==> config.mk <==
export PLATFORM = asap7
export DESIGN_NAME = controller_emulator
export DESIGN_NICKNAME = d
export VERILOG_FILES = /design/src/rtl/controller_emulator.sv
export SDC_FILE = /design/constraint.sdc
export NUM_CORES = 1
export LEC_CHECK = 0
export ABC_AREA = 0
export BUFFER_PORTS_ARGS = -buffer_cell BUFx4_ASAP7_75t_R
export CORE_AREA = 1 1 17.7 14.6
export CORNER = WC
export CTS_BUF_LIST = BUFx4_ASAP7_75t_R
export CTS_CLUSTER_DIAMETER = 20
export DETAILED_ROUTE_END_ITERATION = 8
export DIE_AREA = 0 0 18.7 15.6
export PLACE_DENSITY = 0.7
export SYNTH_ARGS = -nofsm -noshare
export SYNTH_HDL_FRONTEND = slang
export SYNTH_SLANG_ARGS = --single-unit
export TNS_END_PERCENT = 1
==> constraint.sdc <==
# times in ps, capacitances in fF
create_clock -name clk -period 1520 [get_ports clk]
set_input_delay 304 -clock clk [delete_from_list [all_inputs] [get_ports clk]]
set_output_delay 304 -clock clk [all_outputs]
set_load 5 [all_outputs]
==> src/rtl/controller_emulator.sv <==
// Joystick command player: queued {buttons, hold} commands are replayed onto the six controller
// pins, one frame per movement tick. Optional feature macro CTRL_EMU_MIRROR_EN adds a 'mirror' input.
module controller_emulator #(
    parameter int TICK_MAX   = 714_285,
    parameter int FIFO_DEPTH = 8,
    parameter int HOLD_W     = 8,
    parameter int GAP_FRAMES = 1
) (
    input  logic                          clk,
    input  logic                          rst_l,
    input  logic                          enable,
    input  logic                          cmd_valid,
    output logic                          cmd_ready,
    input  logic [5:0]                    cmd_buttons,
    input  logic [HOLD_W-1:0]             cmd_hold,
`ifdef CTRL_EMU_MIRROR_EN
    input  logic                          mirror,
`endif
    output logic                          left_l,
    output logic                          right_l,
    output logic                          up_l,
    output logic                          down_l,
    output logic                          attack,
    output logic                          shield,
    output logic                          busy,
    output logic [$clog2(FIFO_DEPTH):0]   fifo_count,
    output logic                          frame_tick
);

    localparam int AW = $clog2(FIFO_DEPTH);
    localparam int CW = AW + 1;
    localparam int TW = $clog2(TICK_MAX + 1);
    localparam int GW = $clog2(GAP_FRAMES + 2);
    localparam int EW = 6 + HOLD_W;

    typedef enum logic [1:0] {
        IDLE  = 2'd0,
        DRIVE = 2'd1,
        GAP   = 2'd2
    } state_t;

    // Left/right swap applied as the command leaves the queue.
    function automatic logic [5:0] swap_lr(input logic [5:0] b, input logic en);
        swap_lr = en ? {b[5:2], b[0], b[1]} : b;
    endfunction

    // Opposing directions cancel, as a real stick cannot press both.
    function automatic logic [5:0] resolve(input logic [5:0] b);
        logic [5:0] r;
        r = b;
        if (b[0] & b[1]) r[1:0] = 2'b00;
        if (b[2] & b[3]) r[3:2] = 2'b00;
        return r;
    endfunction

    logic [TW-1:0] tcnt_q, tcnt_d;
    logic          tick;

    assign tick = (tcnt_q == TW'(TICK_MAX - 1));

    always_comb begin
        tcnt_d = tick ? '0 : tcnt_q + TW'(1);
    end

    always_ff @(posedge clk) begin
        if (!rst_l) tcnt_q <= '0;
        else        tcnt_q <= tcnt_d;
    end

    logic [EW-1:0] mem_q [FIFO_DEPTH];
    logic [AW-1:0] wptr_q, rptr_q;
    logic [CW-1:0] count_q;
    logic          full, empty, push, take;
    logic [EW-1:0] head;
    logic [5:0]    head_btn;
    logic [HOLD_W-1:0] head_hold;

    assign full      = (count_q == CW'(FIFO_DEPTH));
    assign empty     = (count_q == '0);
    assign push      = cmd_valid & ~full;
    assign head      = mem_q[rptr_q];
    assign head_btn  = head[EW-1:HOLD_W];
    assign head_hold = head[HOLD_W-1:0];

    always_ff @(posedge clk) begin
        if (push) mem_q[wptr_q] <= {cmd_buttons, cmd_hold};
    end

    always_ff @(posedge clk) begin
        if (!rst_l) begin
            wptr_q  <= '0;
            rptr_q  <= '0;
            count_q <= '0;
        end else begin
            if (push) wptr_q <= wptr_q + AW'(1);
            if (take) rptr_q <= rptr_q + AW'(1);
            case ({push, take})
                2'b10:   count_q <= count_q + CW'(1);
                2'b01:   count_q <= count_q - CW'(1);
                default: count_q <= count_q;
            endcase
        end
    end

    logic mirror_en;
`ifdef CTRL_EMU_MIRROR_EN
    assign mirror_en = mirror;
`else
    assign mirror_en = 1'b0;
`endif

    logic [5:0] load_btn;
    assign load_btn = resolve(swap_lr(head_btn, mirror_en));

    state_t            state_q, state_d;
    logic [HOLD_W-1:0] hold_q, hold_d;
    logic [GW-1:0]     gap_q, gap_d;
    logic [5:0]        btn_q, btn_d;

    always_ff @(posedge clk) begin
        if (!rst_l) begin
            state_q <= IDLE;
            hold_q  <= '0;
            gap_q   <= '0;
            btn_q   <= '0;
        end else begin
            state_q <= state_d;
            hold_q  <= hold_d;
            gap_q   <= gap_d;
            btn_q   <= btn_d;
        end
    end

    always_comb begin
        state_d = state_q;
        hold_d  = hold_q;
        gap_d   = gap_q;
        btn_d   = btn_q;
        take    = 1'b0;
        if (!enable) begin
            state_d = IDLE;
            btn_d   = '0;
        end else if (tick) begin
            case (state_q)
                IDLE: begin
                    take = ~empty;
                end
                DRIVE: begin
                    if (hold_q == HOLD_W'(1)) begin
                        if (GAP_FRAMES == 0 && !empty) begin
                            take = 1'b1;
                        end else begin
                            btn_d = '0;
                            if (GAP_FRAMES == 0) begin
                                state_d = IDLE;
                            end else begin
                                state_d = GAP;
                                gap_d   = GW'(GAP_FRAMES);
                            end
                        end
                    end else begin
                        hold_d = hold_q - HOLD_W'(1);
                    end
                end
                GAP: begin
                    if (gap_q == GW'(1)) begin
                        if (!empty) take = 1'b1;
                        else        state_d = IDLE;
                    end else begin
                        gap_d = gap_q - GW'(1);
                    end
                end
                default: begin
                    state_d = IDLE;
                    btn_d   = '0;
                end
            endcase
        end
        // A zero-length command is consumed but never shown on the pins.
        if (take) begin
            if (head_hold == '0) begin
                state_d = IDLE;
                btn_d   = '0;
            end else begin
                state_d = DRIVE;
                hold_d  = head_hold;
                btn_d   = load_btn;
            end
        end
    end

    assign left_l     = ~btn_q[0];
    assign right_l    = ~btn_q[1];
    assign up_l       = ~btn_q[2];
    assign down_l     = ~btn_q[3];
    assign attack     = btn_q[4];
    assign shield     = btn_q[5];
    assign busy       = (state_q != IDLE);
    assign cmd_ready  = ~full;
    assign fifo_count = count_q;
    assign frame_tick = tick;

endmodule

; Word level (Yosys, flattened, before mapping)
; Memories as Yosys holds them, arrays and structs flattened. A register that Yosys moved wholly into a read port is not among the register bits.
; Cells that the tools add are included.
[op_classes]
n_mux = 35
n_bitwise = 10
n_eq_ne = 16
n_addsub = 7
reduce_logical = 11
[ops]
columns = cell, n
row1 = two-way mux 8 bit, 6
row2 = two-way mux 6 bit, 5
row3 = "adder 20 x 1 -> 20 bit, second input constant", 1
row4 = "== test 20 bit, second input constant", 1
row5 = two-way mux 2 bit, 10
row6 = "inequality test 4 bit, second input constant", 3
row7 = one-hot mux 6 bit (2 select lines), 1
row8 = AND reduction 5 bit, 2
row9 = "== test 8 x 1 -> 1 bit, second input constant", 1
row10 = zero test 8 bit, 1
row11 = one-hot mux 4 bit (2 select lines), 1
row12 = "subtractor 8 x 1 -> 8 bit, second input constant", 1
row13 = two-way mux 1 bit, 7
row14 = NOT 1 bit, 7
row15 = "adder 3 x 1 -> 3 bit, second input constant", 2
row16 = "== test 2 x 1 -> 1 bit, second input constant", 3
row17 = two-way mux 3 bit, 2
row18 = one-hot mux 2 bit (3 select lines), 1
row19 = nonzero test 2 bit, 3
row20 = "adder 4 x 1 -> 4 bit, second input constant", 1
row21 = "== test 2 bit, second input constant", 2
row22 = "== test 4 bit, second input constant", 1
row23 = zero test 4 bit, 1
row24 = "inequality test 2 bit, second input constant", 2
row25 = other kinds (11), 14
[word_totals]
regBits = 48
n_memories = 1
mem_bits_rw = 112
[memory_table]
columns = memory, depth, width, rd, rd_ports_with_merged_regs, wr, line
row1 = mem_q, 8, 14, 1, 1, 1, 70  ; logic [EW-1:0] mem_q [FIFO_DEPTH];

; Depth between registers and ports, before layout
; Gate-level depths: netlist of run 1.
[depth]
ltp_word = 8
mapped_depth = 10
mapped_depth_nobuf = 10

; Least setup slack after synthesis of run 1
; No wires, ideal clock.
[synth_timing]
kind = register to register
start = reg tcnt_q[0]
end = reg tcnt_q[19]
slack_ps = 880.9
period_less_slack_ps = 639.1
t_arrival_ps = 611.4
setup_ps = 27.7
stages_incl_launch_ff = 8
required_time_ps = 1492.3
path_cell_list = DFFHQNx1 OR5x2 OR4x2 OR4x2 OR5x2 OR3x1 XOR2x2 AND2x4
[synth_between]
elab_chain_len = 2
word_cells_on_any_way = 3
cone_classes = add/sub: 1 / eq/ne: 1 / reduce/logical: 1
[synth_lines]
columns = item, line
row1 = start: declaration, 56  ; logic [TW-1:0] tcnt_q, tcnt_d;
row2 = start signal: assignment, 67  ; else tcnt_q <= tcnt_d;
row3 = "parallel branches: the longest is 2 deep, another holds adder 20 x 1 -> 20 bit", --
; Several ways; the timed one is not identified.
; A chain may end at the register's enable or synchronous reset.

==> results, run 1 <==
- Summing all multi-input logic gate instances after layout gives 55.61 µm².
- In this run the critical register-to-register path is captured at hold_q[2]$_SDFF_PN0_.
- The number of buffers between clock root and the deepest sink is 2.
- The routed wire length on M4 is 134 µm.
- On the worst path, the slowest cell contributes a delay of 204 ps.
- The data required time at the worst endpoint is 1612 ps.
- The flip-flop and latch area is 47.56 µm².
- The weighted congestion at the end of routability-driven global placement is 0.5335.
- The number of buffers inserted by port buffering is 30.
- The first TritonRoute pass finished after 4 iterations.
- The wire length per cell is 2.021 µm.
- The number of antenna repair diodes is 0.
- The floorplan die area is 291.7 µm².
- The final cycle utilization of the critical path is 55.34%.
- The root buffer cell chosen for the clock tree is BUFx4_ASAP7_75t_R.
- The first global-routing pass estimated 3.080 mm of wire.
- Once routing completed, OpenROAD measured the worst setup slack at 678.8 ps.
- For this run the aggregate overflow at the end of global routing stands at 0.
- The global-route usage over all layers is 8.278%.
- By instance count, the cell type seen most on the critical path is NAND2x1_ASAP7_75t_R.
- The M3 wire length is 889 µm.
- The clock-pin transition on the worst setup and hold timing paths is 44 ps.
- The kind of end point of the critical path is a flip-flop.
- The number of violations reported at the end of detailed-routing iteration 0 is 189.
- In this run the worst hold path is classified as reg -> reg.
- Compared with the post-synthesis result, the final layout area differs by 7.168%.
- Clock latency on the worst-skew pair, taken at its later pin, is 119 ps.
- For the pin with the worst max-slew slack, the measured transition is 279.4 ps.
- For this design the static power due to leakage is 1373 nW.
- In the routed design, unresolved DRC markers number 0.
- A synthesized cell averages 0.1291 µm².
- The count of fill cells added during filler insertion is 1147.
- The area of the core is 224.5 µm².
- The total power density per cell area is 2135 mW/mm².
- In this run the cell area of the synthesized design comes to 109.2 µm².
- At the worst endpoint, the arrival time is 933 ps.
- The number of hold violations in the final report came to 0.
- The highest achievable clock rate is 1189 MHz.
- After clock tree synthesis, the repair step resized 0 gates.
- The number of primary I/O pins is 31.
- The number of setup buffers added after CTS is 0.
- In this run the vertical extent of the chip is 15.60 µm.
- The placed wire-length estimate is 1.267 mm.
- TritonCTS built the clock tree.
- Before CTS, the worst setup slack after placement is 686.4 ps.
- The number of max-cap violations is 0.
- Of the cells placed in the final design, the portion with a size suffix greater than 1 is 22.15%.
- The initialized floorplan defines 50 standard-cell rows.
- Synthesis produced a netlist whose cell count is 846.
- The number of global-route vias before repair is 6260.
- The count of final max-slew check failures is 0.
- The cell at the slowest stage of the critical path is DFFHQNx3_ASAP7_75t_R.
- The most frequently used flop master after synthesis is DFFHQNx1_ASAP7_75t_R.
- Counting every sink on the clock net gives 163.
- The flow ran to the end, and the final reports show no timing, DRC or antenna violations.
- The critical path class is reg -> reg.
- The largest fanout of any net on the critical path is 41.
- The startpoint type of the worst setup path is a flip-flop.
- The worst reg2reg path depth is 7.
- The sequential fraction of the synthesis area is 43.51%.
- The detailed-routing wirelength on M2 is 897 µm.
- The remaining number of nets flagged by the antenna check after routing is 0.
- The final setup violation count is 0.
- From left edge to right edge, the die measures 18.70 µm.
- Entering global routing, the biggest net connects 42 pins.
- After routing, the total negative slack on setup checks comes to 0 ps.
- Setup repair after global routing left no endpoint under its margin.
- The net count reported at finish is 873.
- The number of vias after detailed routing is 6927.
- CTS built an H-tree with a depth of 4.
- Between clock sinks in the finished design, the worst skew comes to 12.14 ps.
- The post-synthesis net count is 865.
- Using the TritonRoute via totals, the vias-per-cell ratio works out to 7.163.
- Counting flops and latches in the post-synthesis netlist gives 163.
- Following the worst setup path forward leads to its endpoint at hold_q[2]$_SDFF_PN0_.
- Once the floorplan was initialized, standard cells occupied 48.65% of the core.
- The final routed wirelength across all metal layers is 1.954 mm.
- IR analysis of the VDD net gives a maximum drop of 1.088 mV.
- The worst pin sits at a relative slew slack of 12.67%.
- The distinct cell type count of the synthesized netlist is 33.
- The number of CTS-inserted buffers is 17.
- The share of flip-flops with an asynchronous set or reset after synthesis is 0%.
- The number of hold buffers added after CTS was 0.
- Traced cell by cell, the critical path runs through INVx2 -> NAND2x1 -> OA211x2 -> OR4x1 -> OR5x1 -> NAND2x1 -> AO21x1.
- The worst-case register-to-register setup slack is 679 ps.
- The final period demand of the worst path is 841.2 ps.
- For this run, the number of Yosys warnings is 1.
-- cells by family (layout without fill, tap and decap cells) --
family,Yosys count,in the layout,synth area share [%]
AOI/OAI and AO/OA,211,211,19.57
xor gates and xnor gates,13,13,1.909
and+or+nand+nor,354,354,29.24
adders and majority gates,1,1,0.1869
buffers and inverters,104,125,5.579
DFF,163,163,43.51
-- synth_stat cells, types with 4 or more instances --
library cell          instances  area (µm²)
AND2x2_ASAP7_75t_R           26       2.274
AND3x1_ASAP7_75t_R           30       2.624
AND4x1_ASAP7_75t_R           10       1.021
AO21x1_ASAP7_75t_R          134       11.72
AO33x2_ASAP7_75t_R           12       1.750
AOI21x1_ASAP7_75t_R           5      0.5832
BUFx2_ASAP7_75t_R            48       3.499
DFFHQNx1_ASAP7_75t_R        163       47.53
INVx1_ASAP7_75t_R            52       2.274
NAND2x1_ASAP7_75t_R          97       8.486
NOR2x1_ASAP7_75t_R          123       10.76
OA211x2_ASAP7_75t_R          35       4.082
OA21x2_ASAP7_75t_R           10       1.021
OAI21x1_ASAP7_75t_R           6      0.6998
OAI22x1_ASAP7_75t_R           6      0.8748
OR2x2_ASAP7_75t_R            14       1.225
OR3x1_ASAP7_75t_R            26       2.274
OR4x1_ASAP7_75t_R            12       1.225
OR5x1_ASAP7_75t_R             4      0.4666
XNOR2x2_ASAP7_75t_R           8       1.283
XOR2x2_ASAP7_75t_R            5      0.8019
-- where the power goes --
group | switching, mW | total [mW] | internal, mW | leakage [nW]
clock network | 0.0416 | 0.0635 | 0.0218 | 58.0
registers | 0.0131 | 0.141 | 0.127 | 490
logic | 0.0173 | 0.0460 | 0.0278 | 825
total | 0.0721 | 0.250 | 0.177 | 1370
-- area by class of cell --
class | count | share of cell area (%)
Multi-Input combinational cell | 579 | 47.50
Clock buffer | 17 | 1.482
Sequential cell | 163 | 40.63
Timing Repair Buffer | 40 | 3.238
Tap cell | 100 | 2.491
Inverter | 53 | 1.993
Clock inverter | 15 | 2.665
-- sequential cells by signal, summed over array words and instances, names as in the netlist, named ones only --
| register | cells |
|---|---|
| btn_q | 6 |
| mem_q | 112 |
| tcnt_q | 20 |
| gap_q | 2 |
| rptr_q | 3 |
| hold_q | 8 |
| state_q | 2 |
| wptr_q | 3 |
| fifo_count | 4 |
-- routing by layer --
layer,vias up,share of wire [%],track usage (%)
M1,2885,-,-
M2,3735,46,20.98
M3,276,45,15.23
M4,31,6.9,2.662
M5,0,1.6,1.791
M6,0,0,0
M7,-,0,0
-- through the flow --
step	utilization [%]	total power, mW	instance area, µm²	hold slack (ps)	cells
floorplan	-	0.1844	109.2	74.68	846
global placement	49.97	0.1904	112.2	76.65	935
detailed placement	49.97	0.1905	112.2	77.77	935
CTS	52.14	0.2509	117.1	77.35	967
global route	52.14	0.2581	117.1	80.85	967
finish	52.14	0.2500	117.1	76.16	967
-- worst min-delay path by stage --
stage | endpoint | cells past startpoint | from | slack [ps]
final | btn_q[3]$_SDFFE_PN0P_ | 1 | btn_q[3]$_SDFFE_PN0P_ | 76
after global routing | btn_q[3]$_SDFFE_PN0P_ | 1 | btn_q[3]$_SDFFE_PN0P_ | 81
after CTS | btn_q[3]$_SDFFE_PN0P_ | 1 | btn_q[3]$_SDFFE_PN0P_ | 77
after detailed placement | btn_q[3]$_SDFFE_PN0P_ | 1 | btn_q[3]$_SDFFE_PN0P_ | 78
after global placement | btn_q[1]$_SDFFE_PN0P_ | 1 | btn_q[1]$_SDFFE_PN0P_ | 77
after floorplan | btn_q[4]$_SDFFE_PN0P_ | 1 | btn_q[4]$_SDFFE_PN0P_ | 75
-- placed cells by master (no fill, tap or decap), types with 8 or more instances in the layout --
cell type,netlist,routed
OA21x2_ASAP7_75t_R,10,10
DFFHQNx1_ASAP7_75t_R,163,162
NOR2x1_ASAP7_75t_R,123,123
INVx1_ASAP7_75t_R,52,52
BUFx2_ASAP7_75t_R,48,10
AO33x2_ASAP7_75t_R,12,12
OR3x1_ASAP7_75t_R,26,26
AO21x1_ASAP7_75t_R,134,134
BUFx4_ASAP7_75t_R,0,47
NAND2x1_ASAP7_75t_R,97,97
AND3x1_ASAP7_75t_R,30,30
AND4x1_ASAP7_75t_R,10,10
OA211x2_ASAP7_75t_R,35,35
XNOR2x2_ASAP7_75t_R,8,8
AND2x2_ASAP7_75t_R,26,26
OR4x1_ASAP7_75t_R,12,12
OR2x2_ASAP7_75t_R,14,14
-- worst max-delay path, delay by kind of cell, from the launching register on --
family | cells | cell delay (ps)
AND/OR/NAND/NOR | 4 | 296
flip-flops | 1 | 204
AO/OA/AOI/OAI | 2 | 120
buffers and inverters | 1 | 179
No activity file was read; power rests on OpenSTA's default activity.
==> run 2: changes to the inputs <==
==> constraint.sdc (replaced) <==
# times in ps, capacitances in fF
create_clock -name clk -period 840 [get_ports clk]
set_input_delay 168 -clock clk [delete_from_list [all_inputs] [get_ports clk]]
set_output_delay 168 -clock clk [all_outputs]
set_load 5 [all_outputs]
==> results, run 2 (synthesized netlist as in run 1, its figures left out) <==
- The flow ran to the end, and the final reports show no timing, DRC or antenna violations.
- Of the total power, the clock network draws 24.1%.
- The reported leakage power is 1372 nW.
- The final period demand of the worst path is 703.4 ps.
- The proportion of power drawn by flip-flops and latches is 57.2%.
- The root buffer cell chosen for the clock tree is BUFx4_ASAP7_75t_R.
- The count of final max-slew check failures came to 0.
- For this run, design rule violations remaining after detail routing come to 0.
- The number of global-route vias before repair is 6245.
- The floorplan step defined a core boundary enclosing 224.5 µm².
- The kind of end point of the critical path is a flip-flop.
- STA puts the critical path data arrival time at 805 ps.
- For this run, the post-layout net count is 873.
- Setup repair after global routing left no endpoint under its margin.
- The floorplan die area is 291.7 µm².
- Of the available clock period, the critical path in the final layout requires 83.73%.
- The final total negative setup slack is 0 ps.
- The peak supply drop is 1.657 mV.
- The post-detailed-route via-to-cell ratio is 7.275.
- The number of post-CTS setup repair buffers is 0.
- STA puts the critical path data required time at 941 ps.
- Global routing finished with a remaining overflow of 0.
- The worst setup path endpoint is hold_q[6]$_SDFF_PN0_.
- Entering global routing, the biggest net connects 69 pins.
- Measured along the y axis, the die boundary spans 15.60 µm.
- The total power density per cell area is 3833 mW/mm².
- The final setup violation count is 0.
- The placed wire-length estimate is 1.303 mm.
- Of the cells placed in the final design, the portion with a size suffix greater than 1 is 22.15%.
- Clock-pin slew was measured on the worst setup and hold paths at 40 ps.
- The worst-case register-to-register setup slack is 137 ps.
- In this run the worst path has a maximum fanout of 36.
- The initial utilization of the core area, before any placement, comes to 48.65%.
- The number of violations reported at the end of detailed-routing iteration 0 is 169.
- In this run the power spent charging and discharging nets is 0.1242 mW.
- The number of max-cap violations is 0.
- Detailed routing inserted a total of 7035 vias.
- The class of the tightest hold or removal check is reg -> reg.
- The remaining number of nets flagged by the antenna check after routing is 0.
- Overall power consumption after layout is estimated at 0.4432 mW.
- The H-tree was split into 4 levels.
- The number of buffers inserted by hold repair at cts is 0.
- The final routed wirelength across all metal layers is 1.956 mm.
- In this run the tool buffered the top-level ports with 30 buffer cells.
- The number of CTS-inserted buffers is 17.
- Counting flops per register, the top entry is mem_q.
- The wire length per cell is 2.023 µm.
- The register with the most flip-flops in the layout has 112 of them.
- After clock tree synthesis, the repair step resized 0 gates.
- Cell internal power was estimated by the tool at 0.3176 mW.
- For this run, the top clock speed supported by timing is 1422 MHz.
- The footprint of the multi-input gates is 55.61 µm².
- For this run, the detailed router's first-pass iteration total came to 3.
- At the later pin of the worst-skew pair, clock insertion delay measures 116 ps.
- TritonCTS built the clock tree.
- The measured slew at the worst slew-check pin is 271.1 ps.
- The number of buffers between clock root and the deepest sink is 2.
- The worst setup path is launched from a flip-flop.
- Leaving out fill and tap cells, the most frequent cell in the layout is DFFHQNx1_ASAP7_75t_R.
- The area added between synthesis and finish is 5.860%.
- On the final layout, the worst clock skew is 11.20 ps.
- Global routing consumed, over all layers together, 8.260% of the routing resources.
- The worst pin sits at a relative slew slack of 15.28%.
- The largest registers in the layout are mem_q (112), tcnt_q (20), hold_q (8).
- The number of antenna diodes in the final layout is 0.
- The congestion estimate from routability-driven global placement came to 0.5501.
- The flip-flop and latch area is 47.56 µm².
- The global-route wire length before repair is 3.087 mm.
- The number of hold violations in the final report is 0.
- The critical path class is reg -> reg.
- The number of primary I/O pins is 31.
- The fraction of the core area covered by cells at the end of the flow is 51.50%.
- In the layout the commonest cells are DFFHQNx1_ASAP7_75t_R, AO21x1_ASAP7_75t_R, NOR2x1_ASAP7_75t_R.
- Measured along the x axis, the die boundary spans 18.70 µm.
- The fraction of power spent switching nets is 28.03%.
- Measured in cells, the most critical reg-to-reg path has a length of 7.
- The placement row count is 50.
- The relative contribution of combinational cells to total power is 18.7%.
- For this design, the sink count on the clock tree is 163.
- The endpoint identified for the worst register-to-register timing path is hold_q[6]$_SDFF_PN0_.
- The count of fill cells added during filler insertion is 1157.
## run 2: critical path, stage by stage (launching register included)
cell	delay, ps
DFFHQNx3_ASAP7_75t_R	116
INVx2_ASAP7_75t_R	126
NAND2x1_ASAP7_75t_R	28
OA211x2_ASAP7_75t_R	67
OR4x1_ASAP7_75t_R	67
OR5x1_ASAP7_75t_R	93
NAND2x1_ASAP7_75t_R	111
AOI221x1_ASAP7_75t_R	69
## run 2: per-layer routing
metal	global-route usage (%)	routed length (µm)
M7	0	0
M6	0	0
M5	1.917	37
M4	2.486	153
M3	14.93	888
M2	21.28	878
## run 2: worst min path at each step
stage / startpoint / to / slack (ps) / cells after the start
global placement: btn_q[2]$_SDFFE_PN0P_ / btn_q[2]$_SDFFE_PN0P_ / 78 / 1
finish: btn_q[2]$_SDFFE_PN0P_ / btn_q[2]$_SDFFE_PN0P_ / 78 / 1
CTS: btn_q[4]$_SDFFE_PN0P_ / btn_q[4]$_SDFFE_PN0P_ / 79 / 1
detailed placement: btn_q[4]$_SDFFE_PN0P_ / btn_q[4]$_SDFFE_PN0P_ / 79 / 1
floorplan: btn_q[4]$_SDFFE_PN0P_ / btn_q[4]$_SDFFE_PN0P_ / 75 / 1
global route: btn_q[4]$_SDFFE_PN0P_ / btn_q[4]$_SDFFE_PN0P_ / 83 / 1
## run 2: power groups by stage
| stage | registers, mW | logic (mW) | clock network, mW |
|---|---|---|---|
| finish | 0.254 | 0.0828 | 0.107 |
| global route | 0.255 | 0.0874 | 0.114 |
| CTS | 0.254 | 0.0828 | 0.108 |
| detailed placement | 0.261 | 0.0823 | 0 |
| global placement | 0.262 | 0.0817 | 0 |
| floorplan | 0.259 | 0.0740 | 0 |
## run 2: final cells by class
| class | count | share of cell area [%] |
|---|---|---|
| clock buffer | 18 | 1.589 |
| timing repair buffer | 40 | 3.354 |
| tap | 100 | 2.522 |
| sequential | 163 | 41.13 |
| clock inverter | 14 | 1.299 |
| inverter | 53 | 2.017 |
| multi-input combinational | 579 | 48.09 |
## run 2: through the flow
stage	hold slack (ps)	area, µm²	instances	setup WS (ps)
after floorplan	74.68	109.2	846	200.9
after CTS	79.04	115.6	967	137.7
after global placement	78.01	112.3	935	159.5
after global routing	82.93	115.6	967	99.46
final	78.45	115.6	967	136.6
after detailed placement	79.33	112.3	935	147.5
